===== src/rtl/dmem_pkg.sv =====
// Shared types and default geometry for the data-memory requester slice.
package dmem_pkg;

  localparam int unsigned DMEM_DATA_W = 64;
  localparam int unsigned DMEM_ADDR_W = 10;

  typedef enum logic [1:0] {
    IDLE,
    RD_WAIT,
    RD_ISSUE,
    RSP
  } state_t;

  typedef struct packed {
    logic [DMEM_ADDR_W-1:0] adr;
    logic [DMEM_DATA_W-1:0] data;
  } wbuf_entry_t;

endpackage


===== src/rtl/dmem_requester_if.sv =====
// Request/response handshake bundle between a client and dmem_requester.
interface dmem_requester_if
  import dmem_pkg::*;
#(
  parameter int unsigned DATA_W = DMEM_DATA_W,
  parameter int unsigned ADDR_W = DMEM_ADDR_W
);

  logic              req_valid;
  logic              req_ready;
  logic              req_we;
  logic [ADDR_W-1:0] req_adr;
  logic [DATA_W-1:0] req_wdata;
  logic              rsp_valid;
  logic              rsp_ready;
  logic [DATA_W-1:0] rsp_rdata;

  modport slave (
    input  req_valid, req_we, req_adr, req_wdata, rsp_ready,
    output req_ready, rsp_valid, rsp_rdata
  );

  modport master (
    output req_valid, req_we, req_adr, req_wdata, rsp_ready,
    input  req_ready, rsp_valid, rsp_rdata
  );

endinterface


===== src/rtl/dmem_wbuf.sv =====
// Posted-write FIFO with a parallel address compare across all valid entries.
module dmem_wbuf
  import dmem_pkg::*;
#(
  parameter int unsigned DATA_W = DMEM_DATA_W,
  parameter int unsigned ADDR_W = DMEM_ADDR_W,
  parameter int unsigned DEPTH  = 4
) (
  input  logic              clk,
  input  logic              rst_n,
  input  logic              push,
  input  logic [ADDR_W-1:0] push_adr,
  input  logic [DATA_W-1:0] push_data,
  input  logic              pop,
  input  logic [ADDR_W-1:0] cmp_adr,
  output logic              hit,
  output logic              full,
  output logic              empty,
  output logic [ADDR_W-1:0] head_adr,
  output logic [DATA_W-1:0] head_data
);

  localparam int unsigned PTR_W = $clog2(DEPTH);
  localparam logic [PTR_W:0] FULL_CNT = (PTR_W + 1)'(DEPTH);

  logic [ADDR_W-1:0] adr_q  [DEPTH];
  logic [DATA_W-1:0] data_q [DEPTH];
  logic [DEPTH-1:0]  valid_q;
  logic [PTR_W-1:0]  wr_ptr;
  logic [PTR_W-1:0]  rd_ptr;
  logic [PTR_W:0]    count;
  logic              do_push;
  logic              do_pop;

  assign full      = (count == FULL_CNT);
  assign empty     = (count == '0);
  assign do_push   = push && !full;
  assign do_pop    = pop && !empty;
  assign head_adr  = adr_q[rd_ptr];
  assign head_data = data_q[rd_ptr];

  always_ff @(posedge clk) begin
    if (!rst_n) begin
      wr_ptr  <= '0;
      rd_ptr  <= '0;
      count   <= '0;
      valid_q <= '0;
    end else begin
      if (do_push) begin
        adr_q[wr_ptr]   <= push_adr;
        data_q[wr_ptr]  <= push_data;
        valid_q[wr_ptr] <= 1'b1;
        wr_ptr          <= wr_ptr + 1'b1;
      end
      if (do_pop) begin
        valid_q[rd_ptr] <= 1'b0;
        rd_ptr          <= rd_ptr + 1'b1;
      end
      case ({do_push, do_pop})
        2'b10:   count <= count + 1'b1;
        2'b01:   count <= count - 1'b1;
        default: count <= count;
      endcase
    end
  end

  // The entry being popped this cycle is still valid here, so it still counts as a hit.
  always_comb begin
    hit = 1'b0;
    for (int unsigned i = 0; i < DEPTH; i++) begin
      if (valid_q[i] && (adr_q[i] == cmp_adr)) hit = 1'b1;
    end
  end

endmodule


===== src/rtl/dmem_requester.sv =====
// Initiator for the split read/write data memory: posted writes, hazard-checked
// reads and a registered read response.
module dmem_requester
  import dmem_pkg::*;
#(
  parameter int unsigned DATA_W     = DMEM_DATA_W,
  parameter int unsigned ADDR_W     = DMEM_ADDR_W,
  parameter int unsigned WBUF_DEPTH = 4
) (
  input  logic              clk,
  input  logic              rst_n,
  dmem_requester_if.slave   bus,
  output logic [DATA_W-1:0] mem_data_in,
  output logic [ADDR_W-1:0] mem_read_adr,
  output logic [ADDR_W-1:0] mem_write_adr,
  output logic              mem_rd,
  output logic              mem_wr,
  input  logic [DATA_W-1:0] mem_data_out,
  output logic              idle
);

  state_t            state;
  logic [ADDR_W-1:0] rd_adr;
  logic              rsp_valid_q;
  logic [DATA_W-1:0] rsp_rdata_q;
  logic              mem_rd_q;
  logic [ADDR_W-1:0] wr_adr_hold;
  logic [DATA_W-1:0] wr_data_hold;

  logic              req_ready_w;
  logic              accept;
  logic              push;
  logic              rd_accept;
  logic [ADDR_W-1:0] cmp_adr;
  logic              hit;
  logic              full;
  logic              empty;
  logic [ADDR_W-1:0] head_adr;
  logic [DATA_W-1:0] head_data;

  assign req_ready_w = rst_n && (state == IDLE) && !full;
  assign accept      = bus.req_valid && req_ready_w;
  assign push        = accept && bus.req_we;
  assign rd_accept   = accept && !bus.req_we;
  assign cmp_adr     = (state == IDLE) ? bus.req_adr : rd_adr;

  dmem_wbuf #(
    .DATA_W (DATA_W),
    .ADDR_W (ADDR_W),
    .DEPTH  (WBUF_DEPTH)
  ) u_wbuf (
    .clk       (clk),
    .rst_n     (rst_n),
    .push      (push),
    .push_adr  (bus.req_adr),
    .push_data (bus.req_wdata),
    .pop       (!empty),
    .cmp_adr   (cmp_adr),
    .hit       (hit),
    .full      (full),
    .empty     (empty),
    .head_adr  (head_adr),
    .head_data (head_data)
  );

  assign bus.req_ready = req_ready_w;
  assign bus.rsp_valid = rsp_valid_q;
  assign bus.rsp_rdata = rsp_rdata_q;

  // Write port shows the head while draining and holds the last drained entry otherwise.
  assign mem_wr        = rst_n && !empty;
  assign mem_write_adr = empty ? wr_adr_hold  : head_adr;
  assign mem_data_in   = empty ? wr_data_hold : head_data;
  assign mem_rd        = mem_rd_q;
  assign mem_read_adr  = rd_adr;
  assign idle          = empty && (state == IDLE);

  always_ff @(posedge clk) begin
    if (!rst_n) begin
      state        <= IDLE;
      rd_adr       <= '0;
      rsp_valid_q  <= 1'b0;
      rsp_rdata_q  <= '0;
      mem_rd_q     <= 1'b0;
      wr_adr_hold  <= '0;
      wr_data_hold <= '0;
    end else begin
      if (!empty) begin
        wr_adr_hold  <= head_adr;
        wr_data_hold <= head_data;
      end
      unique case (state)
        IDLE: begin
          if (rd_accept) begin
            rd_adr   <= bus.req_adr;
            state    <= hit ? RD_WAIT : RD_ISSUE;
            mem_rd_q <= !hit;
          end
        end
        RD_WAIT: begin
          if (!hit) begin
            state    <= RD_ISSUE;
            mem_rd_q <= 1'b1;
          end
        end
        RD_ISSUE: begin
          mem_rd_q    <= 1'b0;
          rsp_rdata_q <= mem_data_out;
          rsp_valid_q <= 1'b1;
          state       <= RSP;
        end
        RSP: begin
          if (bus.rsp_ready) begin
            rsp_valid_q <= 1'b0;
            state       <= IDLE;
          end
        end
        default: state <= IDLE;
      endcase
    end
  end

endmodule


===== src/flat_wrapper.sv =====
// flat-port wrapper written by rule: the top's interface ports become plain ports
module dmem_requester_flat import dmem_pkg::*;
#(
  parameter int unsigned DATA_W     = DMEM_DATA_W,
  parameter int unsigned ADDR_W     = DMEM_ADDR_W,
  parameter int unsigned WBUF_DEPTH = 4
)
  (clk, rst_n, mem_data_in, mem_read_adr, mem_write_adr, mem_rd, mem_wr, mem_data_out, idle, bus_req_valid, bus_req_we, bus_req_adr, bus_req_wdata, bus_rsp_ready, bus_req_ready, bus_rsp_valid, bus_rsp_rdata);
  dmem_requester_if #(.DATA_W(DATA_W), .ADDR_W(ADDR_W)) bus_i ();
  input  logic clk;
  input  logic rst_n;
  output logic [DATA_W-1:0] mem_data_in;
  output logic [ADDR_W-1:0] mem_read_adr;
  output logic [ADDR_W-1:0] mem_write_adr;
  output logic mem_rd;
  output logic mem_wr;
  input  logic [DATA_W-1:0] mem_data_out;
  output logic idle;
  input wire logic [$bits(bus_i.req_valid)-1:0] bus_req_valid;
  input wire logic [$bits(bus_i.req_we)-1:0] bus_req_we;
  input wire logic [$bits(bus_i.req_adr)-1:0] bus_req_adr;
  input wire logic [$bits(bus_i.req_wdata)-1:0] bus_req_wdata;
  input wire logic [$bits(bus_i.rsp_ready)-1:0] bus_rsp_ready;
  output wire logic [$bits(bus_i.req_ready)-1:0] bus_req_ready;
  output wire logic [$bits(bus_i.rsp_valid)-1:0] bus_rsp_valid;
  output wire logic [$bits(bus_i.rsp_rdata)-1:0] bus_rsp_rdata;
  assign bus_i.req_valid = bus_req_valid;
  assign bus_i.req_we = bus_req_we;
  assign bus_i.req_adr = bus_req_adr;
  assign bus_i.req_wdata = bus_req_wdata;
  assign bus_i.rsp_ready = bus_rsp_ready;
  assign bus_req_ready = bus_i.req_ready;
  assign bus_rsp_valid = bus_i.rsp_valid;
  assign bus_rsp_rdata = bus_i.rsp_rdata;
  dmem_requester #(.DATA_W(DATA_W), .ADDR_W(ADDR_W), .WBUF_DEPTH(WBUF_DEPTH)) u_core (.clk(clk), .rst_n(rst_n), .bus(bus_i), .mem_data_in(mem_data_in), .mem_read_adr(mem_read_adr), .mem_write_adr(mem_write_adr), .mem_rd(mem_rd), .mem_wr(mem_wr), .mem_data_out(mem_data_out), .idle(idle));
endmodule

===== config.mk =====
export PLATFORM = asap7
export DESIGN_NAME = dmem_requester_flat
export DESIGN_NICKNAME = d
export VERILOG_FILES = /design/src/rtl/dmem_pkg.sv /design/src/rtl/dmem_requester_if.sv /design/src/rtl/dmem_wbuf.sv /design/src/rtl/dmem_requester.sv /design/src/flat_wrapper.sv
export SDC_FILE = /design/constraint.sdc
export NUM_CORES = 1
export LEC_CHECK = 0
export ABC_AREA = 1
export BUFFER_PORTS_ARGS = -buffer_cell BUFx2_ASAP7_75t_R
export CAP_MARGIN = 0
export CORE_MARGIN = 2.5
export CORE_UTILIZATION = 59
export CORNER = TC
export CTS_CLUSTER_DIAMETER = 25
export DETAILED_ROUTE_END_ITERATION = 8
export PLACE_DENSITY = 0.82
export SYNTH_ARGS = -nofsm -noshare
export SYNTH_HDL_FRONTEND = slang
export SYNTH_SLANG_ARGS = --single-unit

===== constraint.sdc =====
# times in ps, capacitances in fF
create_clock -name clk -period 450 [get_ports clk]
set_input_delay 45 -clock clk [delete_from_list [all_inputs] [get_ports clk]]
set_output_delay 45 -clock clk [all_outputs]
set_load 10 [all_outputs]

==> summary.txt, run 1 <==
core area: 509 um^2
M3 WL: 3340 um
die span in x: 27.8 um
Mapped Nets: 2525
ANT cells: 0
top cells by count, synth: AO21x1, DFFHQNx1, NOR2x1
# fillers: 2318
Final Hold Slack: 2.65 ps
Adder-Cell Fraction of Synth Area: 0
number of synthesized register bits: 461
number of placed I/O pins: 296
Synth area leaders: DFFHQNx1, AO21x1, NOR2x1
CTS clk-pin slew, worst paths: 21 ps
post-route insts no fill: 3087
max-cap violations: 0
FF+latch area: 135 um^2
Wirelength per Cell: 2.35 um
highest metal used: M7
worst skew pair latency: 101 ps
clock sinks: 461
leakage: 335 nW
cells on worst reg2reg path: 9
most frequent cell after synthesis: AO21x1
crit-path cells: NAND2x2 -> NOR2x2 -> BUFx6f -> AND2x2 -> AOI21x1 -> BUFx2
post-route ant nets: 0
Die Footprint: 773 um^2
Period minus WS final: 457 ps
num rows: 83
reg-to-reg endpoint: u_core.u_wbuf.data_q[3][36]
Syn Area/Cell: 0.129 um^2
worst hold stages: 3
Crit. End Element: output pin
CTS H-tree lvls: 1
Multi-input gate area: 151 um^2
area leader, netlist: DFFHQNx1
share of layout cells above drive strength 1: 0.409
Hold Fails Final Rpt: 0
fin. max-slew vios: 0
hold_sp: bus_req_adr[4]
complex-gate fraction of the synthesized area: 0.291
first-pass GRT wire length: 11000 um
P per Cell Area: 12700 nW/um^2
vias per cell: 7.37
Worst-Margin Slew: 286 ps
nets: 3046
area of the mapped netlist: 307 um^2
Port Buf Inserts: 295
Hold Crit Class: primary input to register
overall routing resource usage: 0.108
Vias: 22763
Tot Pwr: 4.57 mW
M4 routed WL: 1060 um
Reg2Reg Setup Slack: 39 ps
Area Growth Syn to Fin: 17.4%
largest family of logic cells by synthesized area: compound AO/OA/AOI/OAI gates
first drt pass iteration count: 4
initial core utilization: 0.602
critical path required time: 405 ps
Max Fanout on Critical Path: 49
Buf+Inv Stages, Crit Path: 2
critical path type: register to output pin
vias in the first global route: 21012
area post-placement: 322 um^2
TritonCTS clock tree: built
Yosys warning count: 1
die height: 27.8 um
CP Launch Type: register
DRC: 0
RePlAce Congestion: 0.569
Critical Path Slowest Stage Cell: DFFHQNx1
cell family with most CP delay: simple AND/OR/NAND/NOR gates
# setup viols final: 16
Clock Tree Root: BUFx8
fin util: 0.707
Synth Flop Type: DFFHQNx1
placed cell count: 2697
Critical Path AT: 412 ps
Slew HR: 0.107
sequential element share of the synthesized area: 0.438
global route overflow: 0
DRT M2 WL: 2620 um
status: finished, violations left
maximum vdd drop: 0.00616 V
max incr delay on CP: 68 ps
simple-gate area share of the yosys netlist: 0.198
post-route clock skew: 12.9 ps
worst r2r src: u_core.state[1]
Mapped Cells: 2382
Synth top area share: 0.438
hold path endpoint: u_core.mem_read_adr[4]
DP Wirelength: 4570 um
Detailed Route Iter0 Violations: 579
async set-or-reset flop fraction in the synthesized netlist: 0
unique cell type count in the Yosys netlist: 27
xor/xnor cell area share of the yosys netlist: 0.000523
largest net degree at the start of global routing: 160
WL final: 7250 um
max frequency: 2.19 GHz
crit share post-route: 1.02
Finished Cell Area: 360 um^2
maximum clock path buffer count: 3
CTS Buf Count: 25
failing checks: negative setup slack
final worst setup slack: -7.15 ps
## cell type report
type / count / area share
multi-input combinational: 1589 / 0.419
sequential: 461 / 0.374
timing repair buffer: 675 / 0.144
clock buffer: 40 / 0.0288
inverter: 150 / 0.0188
tap: 166 / 0.0134
clock inverter: 5 / 0.00219
timing repair inverter: 1 / 0.000243
## cell families (layout without fill, tap and decap cells)
group,Yosys count,after routing
flops,461,461
simple gates,669,669
xor+xnor,1,1
compound gates,919,919
buf+inv,332,871
## placed cells by master, fill, tap and decap left out
cell type,netlist,routed
AND2x2,214,204
AND2x4,1,11
AND3x1,12,12
AND3x4,1,1
AO21x1,501,501
AOI21x1,138,138
BUFx10,0,9
BUFx16f,0,22
BUFx2,135,618
BUFx24,0,4
BUFx3,34,42
BUFx4f,3,5
BUFx6f,2,12
BUFx8,0,3
CKINVDCx6p67,0,1
DFFHQNx1,461,457
DFFHQNx2,0,3
DFFHQNx3,0,1
INVx1,149,145
INVx2,1,3
INVx3,0,2
INVx4,0,1
INVx5,0,1
INVx8,0,3
NAND2x1,59,58
NAND2x2,0,1
NAND3x1,19,19
NOR2x1,348,347
NOR2x2,2,3
NOR3x1,6,6
OA211x2,13,13
OA21x2,228,228
OAI21x1,39,39
OR2x2,1,1
OR2x6,1,1
OR3x1,4,4
OR4x1,1,1
XOR2x2,1,1
## worst max path at each step
stage          slack, ps                       end  cells past startpoint              startpoint
5_1_grt              -19           mem_data_in[35]                      6  u_core.u_wbuf.count[0]
4_1_cts                2          mem_write_adr[8]                      6  u_core.u_wbuf.count[0]
3_3_place_gp          67             u_core.mem_rd                     11         u_core.state[1]
3_5_place_dp          61             u_core.mem_rd                     12         u_core.state[1]
6_report              -7           mem_data_in[35]                      6  u_core.u_wbuf.count[0]
2_1_floorplan         97  u_core.u_wbuf.valid_q[1]                     11  u_core.u_wbuf.count[0]
## routing by layer
metal,track usage,up-vias
M7,0,-
M6,0,2
M5,0.0209,6
M4,0.0503,204
M3,0.211,1581
M2,0.243,12122
M1,-,8848
## worst min-delay path, stage by stage
cell and delay [ps]:
BUFx2 15, BUFx2 24, OA211x2 33
## what timing repair did
action                     CTS  global route
resized for setup            4            43
cloned                       0             1
setup endpoints to repair   41            71
hold buffers               334             9
setup buffers                0             1
hold endpoints to repair   373             9
pin swaps                    0             6
## per-stage QoR
stage                     setup TNS [ps]  setup WS [ps]
final                              -87.8          -7.15
after global routing                -393          -19.1
after CTS                              0           1.63
after detailed placement               0           61.4
after global placement                 0           67.5
after floorplan                        0           97.4
## sequential cells by signal, indices dropped and copies added (netlist names), 3 cells and up, named ones only
signal / flops
u_core.u_wbuf.data_q: 256
u_core.bus.rsp_rdata: 64
u_core.wr_data_hold: 64
u_core.u_wbuf.adr_q: 40
u_core.mem_read_adr: 10
u_core.wr_adr_hold: 10
u_core.u_wbuf.valid_q: 4
u_core.u_wbuf.count: 3
## report_power, final
group,switching [mW],internal [mW]
Sequential,0.193,1.71
Combinational,0.930,0.819
Clock,0.428,0.489
Note: power is estimated with default switching activity, not from simulation.
==> inputs of run 2 (changes only) <==
- HOLD_SLACK_MARGIN: not set -> 6.0
==> run 2 against run 1 <==
  * The run still ends with negative setup slack unresolved
  * Via count rose by 1.8%
  * Fmax shrank 2.4%
  * Clock power about the same
  * Largest power group unchanged
==> summary.txt, run 2 (synthesis results as in run 1) <==
clock sinks: 461 (unchanged)
leakage: 346 nW (+3.2%)
die span in x: 27.8 um (unchanged)
status: finished, violations left
max-cap violations: 0 (unchanged)
die height: 27.8 um (unchanged)
DRC: 0 (unchanged)
WL final: 7490 um (+3.4%)
share of layout cells above drive strength 1: 0.430 (+0.0209)
Detailed Route Iter0 Violations: 582 (+0.52%)
initial core utilization: 0.602 (unchanged)
first drt pass iteration count: 4 (unchanged)
most frequent cells in the layout: BUFx2, AO21x1, DFFHQNx1, NOR2x1, OA21x2
most common cell after layout, fill and taps aside: BUFx2
Max Fanout on Critical Path: 49 (unchanged)
critical path startpoint: u_core.u_wbuf.count[0]
number of placed I/O pins: 296 (unchanged)
Setup WS pre-CTS: 61.4 ps (unchanged)
worst skew pair latency: 100 ps (about the same)
first-pass GRT wire length: 11300 um (+2.7%)
critical path required time: 405 ps (about the same)
max frequency: 2.14 GHz (-2.4%)
worst r2r src: u_core.state[1]
CP Launch Type: register
most flop-heavy register: u_core.u_wbuf.data_q
max incr delay on CP: 68 ps (about the same)
largest net degree at the start of global routing: 160 (unchanged)
CTS clk-pin slew, worst paths: 19 ps (-2 ps)
sequential share of power: 0.412 (-0.005)
Psw: 1.57 mW (+1.1%)
critical path type: register to output pin
RePlAce Congestion: 0.569 (unchanged)
Worst-Margin Slew: 233 ps (-53.0 ps)
Buf+Inv Stages, Crit Path: 2 (unchanged)
Clock Tree Root: BUFx8
post-route clock skew: 12.4 ps (-0.524 ps)
critical path depth: 6 (unchanged)
Hold Crit Class: primary input to register
final worst setup slack: -18.2 ps (-11.1 ps)
reg-to-reg endpoint: u_core.u_wbuf.data_q[2][6]
M3 usage: 0.219 (+0.00854)
P per Cell Area: 12500 nW/um^2 (-1.2%)
RSZ-0062 raised after global routing: true
post-route insts no fill: 3194 (+3.5%)
maximum vdd drop: 0.00625 V (+1.4%)
crit-path cells: NAND2x2 -> NOR2x2 -> BUFx6f -> AND2x2 -> AOI21x1 -> BUFx2
num rows: 83 (unchanged)
ANT cells: 0 (unchanged)
switching power share of the total: 0.339 (about the same)
maximum clock path buffer count: 3 (unchanged)
Crit. End Element: output pin
Hold Fails Final Rpt: 0 (unchanged)
vias in the first global route: 21551 (+2.6%)
M4 Track Usage GR: 0.0508 (+0.000451)
cells on worst reg2reg path: 8 (-1)
Wirelength per Cell: 2.35 um (about the same)
Critical Path Sink: mem_data_in[38]
Area Growth Syn to Fin: 20.1%
Vias: 23177 (+1.8%)
fin util: 0.723 (+0.0163)
Finished Cell Area: 368 um^2 (+2.3%)
cell family with most CP delay: simple AND/OR/NAND/NOR gates
Tot Pwr: 4.62 mW (+1.1%)
core area: 509 um^2 (unchanged)
M2 Use GR: 0.247 (+0.00323)
clock power share: 0.199 (-0.002)
fin. max-slew vios: 0 (unchanged)
overall routing resource usage: 0.111 (+0.00321)
nets: 3153 (+3.5%)
placed cell count: 2697 (unchanged)
vias per cell: 7.26 (-1.6%)
failing checks: negative setup slack
area post-placement: 322 um^2 (unchanged)
CTS Buf Count: 25 (unchanged)
max reg flops: 256 (unchanged)
Critical Path AT: 423 ps (+11 ps)
crit share post-route: 1.04 (+0.0246)
Internal: 3.05 mW (+1.1%)
Period minus WS final: 468 ps (+11.1 ps)
Slew HR: 0.272 (+0.165)
Critical Path Slowest Stage Cell: DFFHQNx1
global route overflow: 0 (unchanged)
Port Buf Inserts: 295 (unchanged)
GRT busiest layer: M2
DP Wirelength: 4570 um (unchanged)
TritonCTS clock tree: built
combinational group share of total power: 0.389 (+0.006)
post-route ant nets: 0 (unchanged)
Die Footprint: 773 um^2 (unchanged)
Reg2Reg Setup Slack: 15 ps (-25 ps)
# setup viols final: 27 (+11)
CTS H-tree lvls: 1 (unchanged)
-- run 2: cell count changes in the layout (fill, tap and decap cells not counted), sizes merged --
cell  change
BUF     +107
-- run 2: final cells by class --
class                   instances  area [um^2]
multi-input cells            1589          151
fillers                      2260          141
flip-flops and latches        461          135
repair buffers                782         60.0
clock buffers                  40         10.4
inverters                     150         6.78
well taps                     166         4.84
clock inverters                 5        0.787
repair inverters                1       0.0875
-- run 2: how the worst min path moves through the flow --
stage,startpoint,endpoint,slack (ps),depth (start not counted)
final,bus_req_wdata[18],u_core.u_wbuf.data_q[2][18],8,4
after global routing,bus_req_wdata[17],u_core.u_wbuf.data_q[3][17],7,4
after CTS,bus_req_wdata[63],u_core.u_wbuf.data_q[2][63],6,4
after detailed placement,u_core.bus.rsp_valid,u_core.bus.rsp_valid,67,2
after global placement,u_core.bus.rsp_valid,u_core.bus.rsp_valid,66,2
after floorplan,bus_req_adr[1],u_core.u_wbuf.adr_q[1][1],53,1
-- run 2: timing repair --
action	CTS	global route
hold buffers	442	7
pin swaps	0	11
resized for setup	4	44
hold endpoints to repair	374	17
cloned	0	1
setup endpoints to repair	41	71
setup buffers	0	1
-- run 2: power groups by stage --
stage,combinational [mW],clock (mW),sequential (mW)
after CTS,1.77,0.920,1.90
after global placement,1.63,0,1.94
after floorplan,1.44,0,1.92
after detailed placement,1.65,0,1.95
after global routing,1.86,0.954,1.92
final,1.80,0.918,1.91
-- run 2: per-layer routing --
metal	vias up	wire, um
M4	212	1100
M2	12303	2640
M5	6	253
M3	1594	3500
M7	-	0
M6	0	3
M1	9062	-
-- run 2: through the flow --
step | hold slack, ps | setup TNS (ps)
after floorplan | 53.2 | 0
after detailed placement | 66.6 | 0
after global placement | 66.0 | 0
after CTS | 6.08 | 0
after global routing | 6.67 | -457
final | 8.50 | -303
-- run 2: tightest hold or removal path: cells and delay by family --
| kind | cells | cell delay [ps] |
|---|---|---|
| buf+inv | 3 | 55 |
| compound gates | 1 | 21 |
